--- src/rtl/lightpen_pkg.sv ---
// lightpen_pkg
// Shared definitions for the light-pen latch: bus register indices,
// status/control bit positions and the control-register clear bit.
// No ports; imported by lightpen_latch.
package lightpen_pkg;

    typedef enum logic [1:0] {
        LP_REG_X    = 2'd0,
        LP_REG_Y    = 2'd1,
        LP_REG_STAT = 2'd2,
        LP_REG_CTRL = 2'd3
    } lp_reg_e;

    localparam int LP_STAT_VALID   = 7;
    localparam int LP_STAT_OVERRUN = 6;
    localparam int LP_CTRL_ARMED   = 0;
    localparam int LP_CTRL_IRQ_EN  = 1;
    localparam int LP_CTRL_CLEAR   = 7;

endpackage

--- src/rtl/sync_edge_det.sv ---
// sync_edge_det
// Two-flop synchronizer for an asynchronous level, followed by a
// single-tick rising-edge pulse on the synchronized signal.
// Ports:
//   master_clock  in   system clock
//   reset         in   synchronous, active-high reset (clears all flops)
//   i_async       in   asynchronous input level
//   o_rise        out  one-tick pulse after a synchronized 0->1 transition
module sync_edge_det (
    input  logic master_clock,
    input  logic reset,
    input  logic i_async,
    output logic o_rise
);

    logic r_meta;
    logic r_sync;
    logic r_prev;

    // Clearing every flop on reset throws away any edge still travelling
    // through the synchronizer.
    always_ff @(posedge master_clock) begin
        if (reset) begin
            r_meta <= 1'b0;
            r_sync <= 1'b0;
            r_prev <= 1'b0;
        end else begin
            r_meta <= i_async;
            r_sync <= r_meta;
            r_prev <= r_sync;
        end
    end

    assign o_rise = r_sync & ~r_prev;

endmodule

--- src/rtl/lightpen_latch.sv ---
// lightpen_latch
// Tracks the beam position (X in master-clock ticks, Y in scan lines)
// from the video syncs and latches it on a pen strobe. The CPU reads the
// latched position and status, and writes arm/irq-enable/clear through
// four bus registers during phi2.
// Optional interrupt output is enabled by defining LIGHTPEN_IRQ_EN.
// Ports:
//   master_clock, reset       clock, synchronous active-high reset
//   hsync, vsync              active-low syncs from the video generator
//   pen                       asynchronous pen strobe, active high
//   phi2, last                CPU phase and its final tick (write qualifier)
//   cs, rw, reg_addr, data_in register select, direction, index, write data
//   data_out, data_oe         read data and its drive enable
//   irq_n                     interrupt request, active low
module lightpen_latch
    import lightpen_pkg::*;
#(
    parameter int X_W = 10,
    parameter int Y_W = 10
) (
    input  logic       master_clock,
    input  logic       reset,
    input  logic       hsync,
    input  logic       vsync,
    input  logic       pen,
    input  logic       phi2,
    input  logic       last,
    input  logic       cs,
    input  logic       rw,
    input  logic [1:0] reg_addr,
    input  logic [7:0] data_in,
    output logic [7:0] data_out,
    output logic       data_oe,
    output logic       irq_n
);

    logic [X_W-1:0] r_xCnt;
    logic [Y_W-1:0] r_yCnt;
    // The two LSBs of the X latch are never readable, so they are not stored.
    logic [X_W-3:0] r_lx;
    logic [Y_W-1:0] r_ly;
    logic           r_valid;
    logic           r_overrun;
    logic           r_armed;
    logic           r_hsync;
    logic           r_vsync;
    logic           w_hFall;
    logic           w_vFall;
    logic           w_penRise;
    logic           w_write;
    logic           w_ctrlWrite;
    logic           w_clear;
    logic           w_irqEn;
    logic [7:0]     w_regData;
    logic           w_unusedBits;

    sync_edge_det u_penSync (
        .master_clock (master_clock),
        .reset        (reset),
        .i_async      (pen),
        .o_rise       (w_penRise)
    );

    // Syncs idle high, so their registered copies reset high to avoid
    // seeing a false falling edge straight out of reset.
    always_ff @(posedge master_clock) begin
        if (reset) begin
            r_hsync <= 1'b1;
            r_vsync <= 1'b1;
        end else begin
            r_hsync <= hsync;
            r_vsync <= vsync;
        end
    end

    assign w_hFall = r_hsync & ~hsync;
    assign w_vFall = r_vsync & ~vsync;

    // Beam position counters. Both saturate rather than wrap so a missing
    // sync never aliases back onto a plausible position.
    always_ff @(posedge master_clock) begin
        if (reset) begin
            r_xCnt <= '0;
            r_yCnt <= '0;
        end else begin
            if (w_hFall) begin
                r_xCnt <= '0;
            end else if (r_xCnt != '1) begin
                r_xCnt <= r_xCnt + 1'b1;
            end
            if (w_vFall) begin
                r_yCnt <= '0;
            end else if (w_hFall && (r_yCnt != '1)) begin
                r_yCnt <= r_yCnt + 1'b1;
            end
        end
    end

    assign w_write     = cs & ~rw & phi2 & last;
    assign w_ctrlWrite = w_write & (reg_addr == LP_REG_CTRL);
    assign w_clear     = w_ctrlWrite & data_in[LP_CTRL_CLEAR];

    // Capture logic. A clear and a capture in the same tick let the capture
    // win: the clear wipes overrun and the fresh position is stored as
    // valid. Arming uses the old armed value, so a write that arms on the
    // pen-rise tick does not capture.
    always_ff @(posedge master_clock) begin
        if (reset) begin
            r_lx      <= '0;
            r_ly      <= '0;
            r_valid   <= 1'b0;
            r_overrun <= 1'b0;
            r_armed   <= 1'b0;
        end else begin
            if (w_ctrlWrite) begin
                r_armed <= data_in[LP_CTRL_ARMED];
            end
            if (w_clear) begin
                r_valid   <= 1'b0;
                r_overrun <= 1'b0;
            end
            if (w_penRise && r_armed) begin
                if (!r_valid || w_clear) begin
                    r_lx    <= r_xCnt[X_W-1:2];
                    r_ly    <= r_yCnt;
                    r_valid <= 1'b1;
                end else begin
                    r_overrun <= 1'b1;
                end
            end
        end
    end

`ifdef LIGHTPEN_IRQ_EN
    logic r_irqEn;
    logic r_irqN;

    // Interrupt enable and the registered request, one tick behind valid.
    always_ff @(posedge master_clock) begin
        if (reset) begin
            r_irqEn <= 1'b0;
            r_irqN  <= 1'b1;
        end else begin
            if (w_ctrlWrite) begin
                r_irqEn <= data_in[LP_CTRL_IRQ_EN];
            end
            r_irqN <= ~(r_valid & r_irqEn);
        end
    end

    assign w_irqEn      = r_irqEn;
    assign irq_n        = r_irqN;
    assign w_unusedBits = ^data_in[6:2];
`else
    assign w_irqEn      = 1'b0;
    assign irq_n        = 1'b1;
    assign w_unusedBits = ^data_in[6:1];
`endif

    // Combinational register read mux.
    always_comb begin
        w_regData = 8'h00;
        case (reg_addr)
            LP_REG_X:    w_regData = r_lx[X_W-3 -: 8];
            LP_REG_Y:    w_regData = r_ly[7:0];
            LP_REG_STAT: begin
                w_regData[LP_STAT_VALID]   = r_valid;
                w_regData[LP_STAT_OVERRUN] = r_overrun;
                w_regData[1:0]             = r_ly[9:8];
            end
            LP_REG_CTRL: begin
                w_regData[LP_CTRL_ARMED]  = r_armed;
                w_regData[LP_CTRL_IRQ_EN] = w_irqEn;
            end
            default:     w_regData = 8'h00;
        endcase
    end

    assign data_oe  = cs & rw & phi2;
    assign data_out = data_oe ? w_regData : 8'h00;

endmodule

--- config.mk ---
export PLATFORM = ihp-sg13g2
export DESIGN_NAME = lightpen_latch
export DESIGN_NICKNAME = d
export VERILOG_FILES = /design/src/rtl/lightpen_pkg.sv /design/src/rtl/sync_edge_det.sv /design/src/rtl/lightpen_latch.sv
export SDC_FILE = /design/constraint.sdc
export NUM_CORES = 1
export LEC_CHECK = 0
export BUFFER_PORTS_ARGS = -buffer_cell sg13g2_buf_2
export CELL_PAD_IN_SITES_DETAIL_PLACEMENT = 1
export CELL_PAD_IN_SITES_GLOBAL_PLACEMENT = 1
export CORE_ASPECT_RATIO = 1.5
export CORE_UTILIZATION = 44
export CTS_CLUSTER_DIAMETER = 60
export DETAILED_ROUTE_END_ITERATION = 7
export GPL_ROUTABILITY_DRIVEN = 0
export GPL_TIMING_DRIVEN = 1
export MAX_ROUTING_LAYER = Metal4
export PLACE_DENSITY = 0.79
export SYNTH_ARGS = -nofsm -noshare
export SYNTH_HDL_FRONTEND = slang
export SYNTH_SLANG_ARGS = --single-unit
--- constraint.sdc ---
create_clock -name master_clock -period 1.88 [get_ports master_clock]
set_input_delay 0.094 -clock master_clock [delete_from_list [all_inputs] [get_ports master_clock]]
set_output_delay 0.094 -clock master_clock [all_outputs]
set_load 0.005 [all_outputs]
After elaboration in Yosys (flattened, before gate mapping)
Cells that the tools add are included.
{ "totals": {"reg_bits": 46, "out_inout_bits": 10, "elab_cells": 51} }
{ "classes": {"n_addsub": 2, "n_eq_ne": 5, "mux": 10, "bitwise": 14, "reduce_logical": 8} }
{ "ops": {"columns": ["cell", "n"], "rows": [
  ["adder 10 x 1 -> 10 bit, second input constant", 2],
  ["inequality test 10 bit, second input constant", 2],
  ["bitwise AND 1 bit", 10],
  ["2-to-1 mux 8 bit", 1],
  ["case mux 2 bit (4 select lines)", 1],
  ["case mux 4 bit (2 select lines)", 1],
  ["2-to-1 mux 1 bit", 6],
  ["case mux 2 bit (3 select lines)", 1],
  ["equality test 2 bit, second input constant", 2],
  ["inverter 1 bit", 4],
  ["OR reduction 2 bit", 2],
  ["equality test 2 x 1 -> 1 bit, second input constant", 1],
  ["logical AND 1 bit", 2],
  ["zero test 2 bit", 1],
  ["AND reduction 2 bit", 1],
  ["zero test 1 bit", 1],
  ["logical OR 1 bit", 1]
]} }

Depth between registers and ports, before layout
Gate-level depths: netlist of run 1.
{ "depth": {"depth_word": 9, "ltp_mapped": 6} }

Modules after synthesis
Synthesis of run 1 repeated with hierarchy kept, for this count alone.
{ "unflattened": {"cells_unflattened": 275, "area_unflattened_um2": 4461.5} }
{ "modules_own_cells": {"columns": ["module", "instances", "cells_each", "area_each_um2"], "rows": [
  ["lightpen_latch", 1, 267, 4263.7],
  ["sync_edge_det", 1, 8, 197.8]
]} }

Worst setup path after synthesis of run 1
Ideal clock, no wire load.
{ "synth_timing": {"kind": "register to register", "startpoint": "register r_yCnt[1]", "endpoint": "register r_yCnt[3]", "setup_ns": 0.125, "t_arrival_ns": 0.840, "setup_slack_ns": 0.915, "path_stages_with_launch": 5, "path_buffers": 0, "cell_sequence": "dfrbpq_1 nand3_1 nor4_2 or3_1 a21oi_1"} }
{ "synth_via": {"elab_chain_len": 2} }
{ "synth_lines": {"columns": ["element", "line", "text"], "rows": [
  ["from (decl)", "lightpen_latch.sv:38", "logic [Y_W-1:0] r_yCnt;"],
  ["from (signal assigned)", "lightpen_latch.sv:94", "r_yCnt <= r_yCnt + 1'b1;"],
  ["branches (longest 2 deep; another with adder 10 x 1 -> 10 bit)", null, null]
]} }
Parallel ways; which one is timed is not known.
A chain may end at the register's enable or synchronous reset.

Worst setup path after layout of run 1
{ "layout_timing": {"startpoint": "register r_xCnt[2]", "endpoint": "register r_xCnt[2]"} }
{ "layout_via": {"elab_chain_len": 1} }
{ "layout_lines": {"columns": ["element", "line", "text"], "rows": [
  ["from (decl)", "lightpen_latch.sv:37", "logic [X_W-1:0] r_xCnt;"],
  ["from (signal assigned)", "lightpen_latch.sv:89", "r_xCnt <= r_xCnt + 1'b1;"],
  ["adder 10 x 1 -> 10 bit / inequality test 10 bit (equally long branches)", "lightpen_latch.sv:89, lightpen_latch.sv:88", null]
]} }
Parallel ways exist; a longest one is shown, timed or not.

==> impl_metrics.csv, run 1 <==
group,metric,value,unit
placed_design,detailedPlace.worstSlack,520.4,ps
sta,fin_skew,5.364,ps
synth,netlist_top_cells_area,"sg13g2_dfrbpq_1, sg13g2_a21oi_1, sg13g2_a21o_1, sg13g2_nand3_1, sg13g2_nor2_1",
placed_design,dpl.cell_count,341,
route,drt_wl_total,7559,um
floorplan,die_height,157.6,um
synth,synth.yosys.warnings,1,
power,power_per_standard_cell_area,353.9,nW/um^2
hold_path,hold_path.class,"primary input to flip-flop",
cts,post_cts_resized,0,
synth,area_share_of_the_largest_cell_type_after_synthesis,51.15,%
placed_design,place.detailed.hpwl,5929,um
sta,slew_headroom,84.95,%
cells_and_area,finish.instance_area,5035,um^2
cts,number_of_h_tree_levels,3,
worst_setup_path,critical-path-slowest-cell,"sg13g2_nand4_1",
cts,clk_latency,230,ps
worst_setup_path,worst-r2r-setup-slack,650,ps
worst_setup_path,worstRegToRegCells,4,
worst_setup_path,launch_point_of_the_worst_reg_to_reg_path,"r_xCnt[2]",
worst_setup_path,max_stage_delay,350,ps
sta,layout_min_cycle_time,1231,ps
sta,setup-tns-final,0,ps
synth,ys_types,26,
cells_and_area,ratio_of_cells_with_drive_above_1_in_the_final_layout,9.659,%
floorplan,io_pins,29,
global_routing,grt.overflow.total,0,
cts,cts_hold_buf,0,
route,drt_first_iter_violations,125,
floorplan,die_area,18390,um^2
worst_setup_path,timing.critical_path.required,1980,ps
floorplan,fp-row-count,32,
cts,clk_pin_slew,40,ps
cts,clockBufferDepth,2,
hold_path,timing.hold.worst.start,"pen",
cts,cts_setup_buffers,0,
global_routing,gr_util_all_layers,8.812,%
run_status,run_status,"complete, no violations",
global_routing,grt_start_max_net_pins,9,
route,dr.pass1.iters,4,
worst_setup_path,worst_r2r_end,"r_xCnt[2]",
global_routing,grt_pass1_wl,12770,um
worst_setup_path,worst_setup_path_end_kind,"flip-flop",
synth,synthesis.area,4405,um^2
hold_path,min_delay_worst_endpoint,"u_penSync.r_meta",
hold_path,timing.hold.worst_path_depth,2,
sta,fmax,812.3,MHz
route,antenna_violating_nets_post_route,0,
cells_and_area,layout.filler_cells,721,
sta,timing.final.max_slew_violations,0,
route,via_count_normalized_by_instance_count,5.568,
cells_and_area,ff_latch_area,2253,um^2
synth,ys_seq_elements,46,
worst_setup_path,setup.worst_path.start_class,"flip-flop",
floorplan,floorplan.die.width,116.7,um
floorplan,start_util,44.90,%
sta,setup-violations-final,0,
cells_and_area,layoutNonFillerInstCount,352,
sta,finalHoldViolCount,0,
route,drc_errors,0,
worst_setup_path,critical_path_buf_inv_count,0,
cts,clock_tree_from_tritoncts,"done",
route,wl_per_cell,21.47,um
cells_and_area,multi_input_comb_area,1827,um^2
synth,netlist_instances,272,
cts,cts-root-buf,"sg13g2_buf_4",
floorplan,fp.coreArea,9812,um^2
sta,min_period_over_period,65.48,%
cts,cts_inserted_buffers,9,
power,total_power,1.782,mW
sta,max_slew.worst_pin.slew,377.4,ps
synth,post_synth.cell_area_avg,16.20,um^2
sta,rsz0062_at_grt,"no",
placed_design,place.port_buffers,21,
worst_setup_path,logic_depth_of_the_worst_setup_path_including_buffers,4,
floorplan,floorplan.tapcells,0,
worst_setup_path,crit_type,"flip-flop to flip-flop",
cells_and_area,areaGrowthSynthToFinish,14.29,%
job,maxCapViolCount,0,
sta,final_critical_path_setup_slack,648.9,ps
sta,hold_ws,31.15,ps
cts,tritoncts_sinks,46,
global_routing,antenna_found_initial,0,
cells_and_area,antennaDiodeCount,0,
synth,synthMostInstantiatedCell,"sg13g2_dfrbpq_1",
synth,post_synth_most_frequent_cells,"sg13g2_dfrbpq_1, sg13g2_a21oi_1, sg13g2_inv_1",
cells_and_area,nets,371,
worst_setup_path,cp.arrival,1330,ps
sta,drv_fanout,0,
worst_setup_path,critical_path_peak_fanout,7,
synth,yosysSeqAreaShare,51.15,%
worst_setup_path,critical-path-top-delay-family,"simple AND/OR/NAND/NOR gates",
cells_and_area,finish.utilization,51.31,%
synth,yosys.area.top_type,"sg13g2_dfrbpq_1",
power,largest_vdd_supply_drop,2.017,mV
worst_setup_path,path_cells,"nand4_1 > nor3_1 > o21ai_1 > a21oi_1",
route,dr_total_vias,1960,
global_routing,vias_in_the_first_global_route,2034,
synth,synth_top_flop_cell,"sg13g2_dfrbpq_1",
placed_design,placed_area,4893,um^2
power,total_leakage_power,273.6,nW
## state kept, by name (all words and copies together), names as in the netlist, 8 cells and up
register  flops
r_lx          8
r_ly         10
r_xCnt       10
r_yCnt       10
## final cells by class
type,instances,area share (%)
Inverter,27,2.919
Tie cell,47,6.775
Sequential cell,46,44.76
Multi-Input combinational cell,182,36.29
Clock buffer,9,2.595
Timing Repair Buffer,39,6.450
Clock inverter,2,0.2162
## cells in the final DEF, fill, tap and decap left out, drive strengths merged
cell | synthesis | final
and3 | 3 | 3
mux2 | 6 | 6
and4 | 4 | 4
nand4 | 5 | 5
o21ai | 13 | 13
nor4 | 2 | 2
mux4 | 1 | 1
nand3 | 24 | 24
nand2b | 4 | 4
or3 | 3 | 3
nor2 | 24 | 24
a21o | 18 | 18
nor3 | 13 | 13
nand3b | 2 | 2
a22oi | 3 | 3
nor2b | 8 | 8
tiehi | 1 | 47
inv | 27 | 29
dfrbpq | 46 | 46
or2 | 4 | 4
a21oi | 33 | 33
nand2 | 11 | 11
and2 | 1 | 1
buf | 16 | 48
## layer usage
layer	routed length, um	vias up	global-route usage (%)
Metal1	-	1089	-
Metal2	4719	859	19.21
Metal3	2759	12	7.678
Metal4	80	0	0
Metal5	0	-	-
## cell families (layout without fill, tap and decap cells)
group	count (synthesis)	in the layout	share of synthesized area (%)
AND/OR/NAND/NOR	108	108	22.74
AO/OA/AOI/OAI	67	67	15.40
flip-flops	46	46	51.15
buffers and inverters	43	77	7.208
multiplexers	7	7	3.336
other	1	47	0.1647
## how the worst max path moves through the flow
stage          startpoint  slack (ps)        end
2_1_floorplan   r_yCnt[1]         910  r_yCnt[3]
3_3_place_gp         last         580    r_ly[8]
3_5_place_dp         phi2         520    r_ly[7]
4_1_cts         r_xCnt[2]         620  r_xCnt[1]
5_1_grt         r_xCnt[2]         450  r_xCnt[1]
6_report        r_xCnt[2]         650  r_xCnt[2]
## report_power, final
| group | internal (mW) | switching [mW] |
|---|---|---|
| registers | 1.33 | 0.00495 |
| clock network | 0.179 | 0.213 |
| logic | 0.0211 | 0.0376 |
(Power assumes the default switching activity.)
==> inputs of run 2 (changes only) <==
- clock period: 1.88 -> 1.2 ns (I/O delays scaled with it)
==> impl_metrics.csv, run 2 (synthesized netlist as in run 1, its figures left out) <==
group,metric,value,unit
run_status,run_status,"complete, no violations",
sta,max_slew.worst_pin.slew,252.5,ps
route,drt_wl_total,7502,um
sta,setup-tns-final,0,ps
placed_design,place.detailed.hpwl,5951,um
floorplan,floorplan.tapcells,0,
floorplan,die_area,18390,um^2
floorplan,io_pins,29,
cells_and_area,most-common-layout-cells,"sg13g2_tiehi, sg13g2_dfrbpq_1, sg13g2_a21oi_1, sg13g2_inv_1",
floorplan,fp.coreArea,9812,um^2
floorplan,fp-row-count,32,
placed_design,detailedPlace.worstSlack,106.9,ps
cts,clockBufferDepth,2,
sta,fin_skew,5.001,ps
cells_and_area,ratio_of_cells_with_drive_above_1_in_the_final_layout,10.19,%
global_routing,vias_in_the_first_global_route,2174,
worst_setup_path,timing.critical_path.required,1310,ps
cells_and_area,nets,382,
cells_and_area,finish.utilization,52.57,%
worst_setup_path,setup.worst_path.start_class,"flip-flop",
route,drt_first_iter_violations,80,
cts,tritoncts_sinks,46,
route,via_count_normalized_by_instance_count,5.386,
worst_setup_path,cp.arrival,1220,ps
worst_setup_path,worst_setup_path_end_kind,"flip-flop",
sta,rsz0062_at_grt,"no",
worst_setup_path,crit_type,"flip-flop to flip-flop",
global_routing,grt.overflow.total,0,
sta,timing.final.max_slew_violations,0,
worst_setup_path,worst-r2r-setup-slack,90,ps
route,dr.pass1.iters,4,
sta,final_critical_path_setup_slack,94.38,ps
worst_setup_path,critical_path_peak_fanout,5,
cells_and_area,layout.filler_cells,702,
cts,clk_latency,230,ps
power,total_leakage_power,270.6,nW
cells_and_area,antennaDiodeCount,0,
cts,number_of_h_tree_levels,3,
route,drc_errors,0,
global_routing,grt_pass1_wl,12840,um
sta,fmax,904.5,MHz
sta,drv_fanout,0,
sta,layout_min_cycle_time,1106,ps
sta,setup-violations-final,0,
floorplan,floorplan.die.width,116.7,um
power,largest_vdd_supply_drop,9.275,mV
route,wl_per_cell,20.67,um
cells_and_area,finish.instance_area,5158,um^2
sta,min_period_over_period,92.14,%
cts,clock_tree_from_tritoncts,"done",
cts,cts-root-buf,"sg13g2_buf_4",
route,antenna_violating_nets_post_route,0,
global_routing,gr_util_all_layers,8.757,%
cells_and_area,largestRegisters,"r_ly: 10 flops, r_xCnt: 10 flops, r_yCnt: 10 flops",
power,power_per_standard_cell_area,542.0,nW/um^2
floorplan,start_util,44.90,%
floorplan,die_height,157.6,um
global_routing,antenna_found_initial,0,
job,maxCapViolCount,0,
sta,slew_headroom,89.93,%
hold_path,hold_path.class,"primary input to flip-flop",
placed_design,place.port_buffers,21,
route,dr_total_vias,1955,
cells_and_area,layout_commonest_cell,"sg13g2_tiehi",
cts,clk_pin_slew,50,ps
sta,finalHoldViolCount,0,
placed_design,placed_area,4968,um^2
cells_and_area,areaGrowthSynthToFinish,17.09,%
global_routing,grt_start_max_net_pins,9,
cts,cts_inserted_buffers,9,
-- run 2: changes by cell type in the layout (fill, tap and decap cells not counted) --
cell	before	now
sg13g2_buf_1	16	23
sg13g2_buf_2	23	24
sg13g2_buf_8	0	1
sg13g2_dlygate4sd3_1	0	2
sg13g2_nor3_1	13	12
sg13g2_nor3_2	0	1
-- run 2: critical path, stage by stage (launching register included) --
cell and delay, ps:
sg13g2_dfrbpq_1 230, sg13g2_nand4_1 260, sg13g2_buf_1 160, sg13g2_nor2_1 120, sg13g2_and4_1 180, sg13g2_nor3_1 40
-- run 2: power by group --
part	switching (mW)	total, mW	internal (mW)
clock network	0.333	0.614	0.281
logic	0.0603	0.0978	0.0374
registers	0.00625	2.08	2.08
-- run 2: area by class of cell --
class | instances | area (um^2) | share of cell area, %
flip-flops and latches | 46 | 2253 | 43.69
multi-input cells | 182 | 1834 | 35.56
repair buffers | 50 | 440.9 | 8.547
tie cells | 47 | 341.1 | 6.613
inverters | 27 | 147.0 | 2.849
clock buffers | 9 | 130.6 | 2.533
clock inverters | 2 | 10.89 | 0.2110
-- run 2: metal layers --
| metal | up-vias | GRT usage, % | wire [um] |
|---|---|---|---|
| Metal2 | 841 | 18.54 | 4689 |
| Metal1 | 1112 | - | - |
| Metal4 | 0 | 0 | 33 |
| Metal5 | - | - | 0 |
| Metal3 | 2 | 8.024 | 2779 |
-- run 2: worst paths after layout --
| check | start | endpoint | cells past startpoint |
|---|---|---|---|
| worst max-delay path | r_xCnt[2] | r_xCnt[7] | 5 |
| worst min-delay path | hsync | r_hsync | 2 |
| worst max register to register | r_xCnt[2] | r_xCnt[7] | 5 |
| worst min register to register | u_penSync.r_meta | u_penSync.r_sync | 1 |
-- run 2: timing repair --
item | in CTS | in global routing
hold buffers | 2 | 0
hold endpoints to repair | 2 | 0
setup buffers | 0 | 1
resized for setup | 0 | 1
endpoints found under the setup margin | 0 | 5
-- run 2: through the flow --
stage,power (mW),cells,hold slack [ps]
floorplan,2.170,318,150.1
global placement,2.201,349,213.0
detailed placement,2.204,349,218.5
CTS,2.826,362,18.13
global route,2.891,363,23.90
finish,2.796,363,29.53
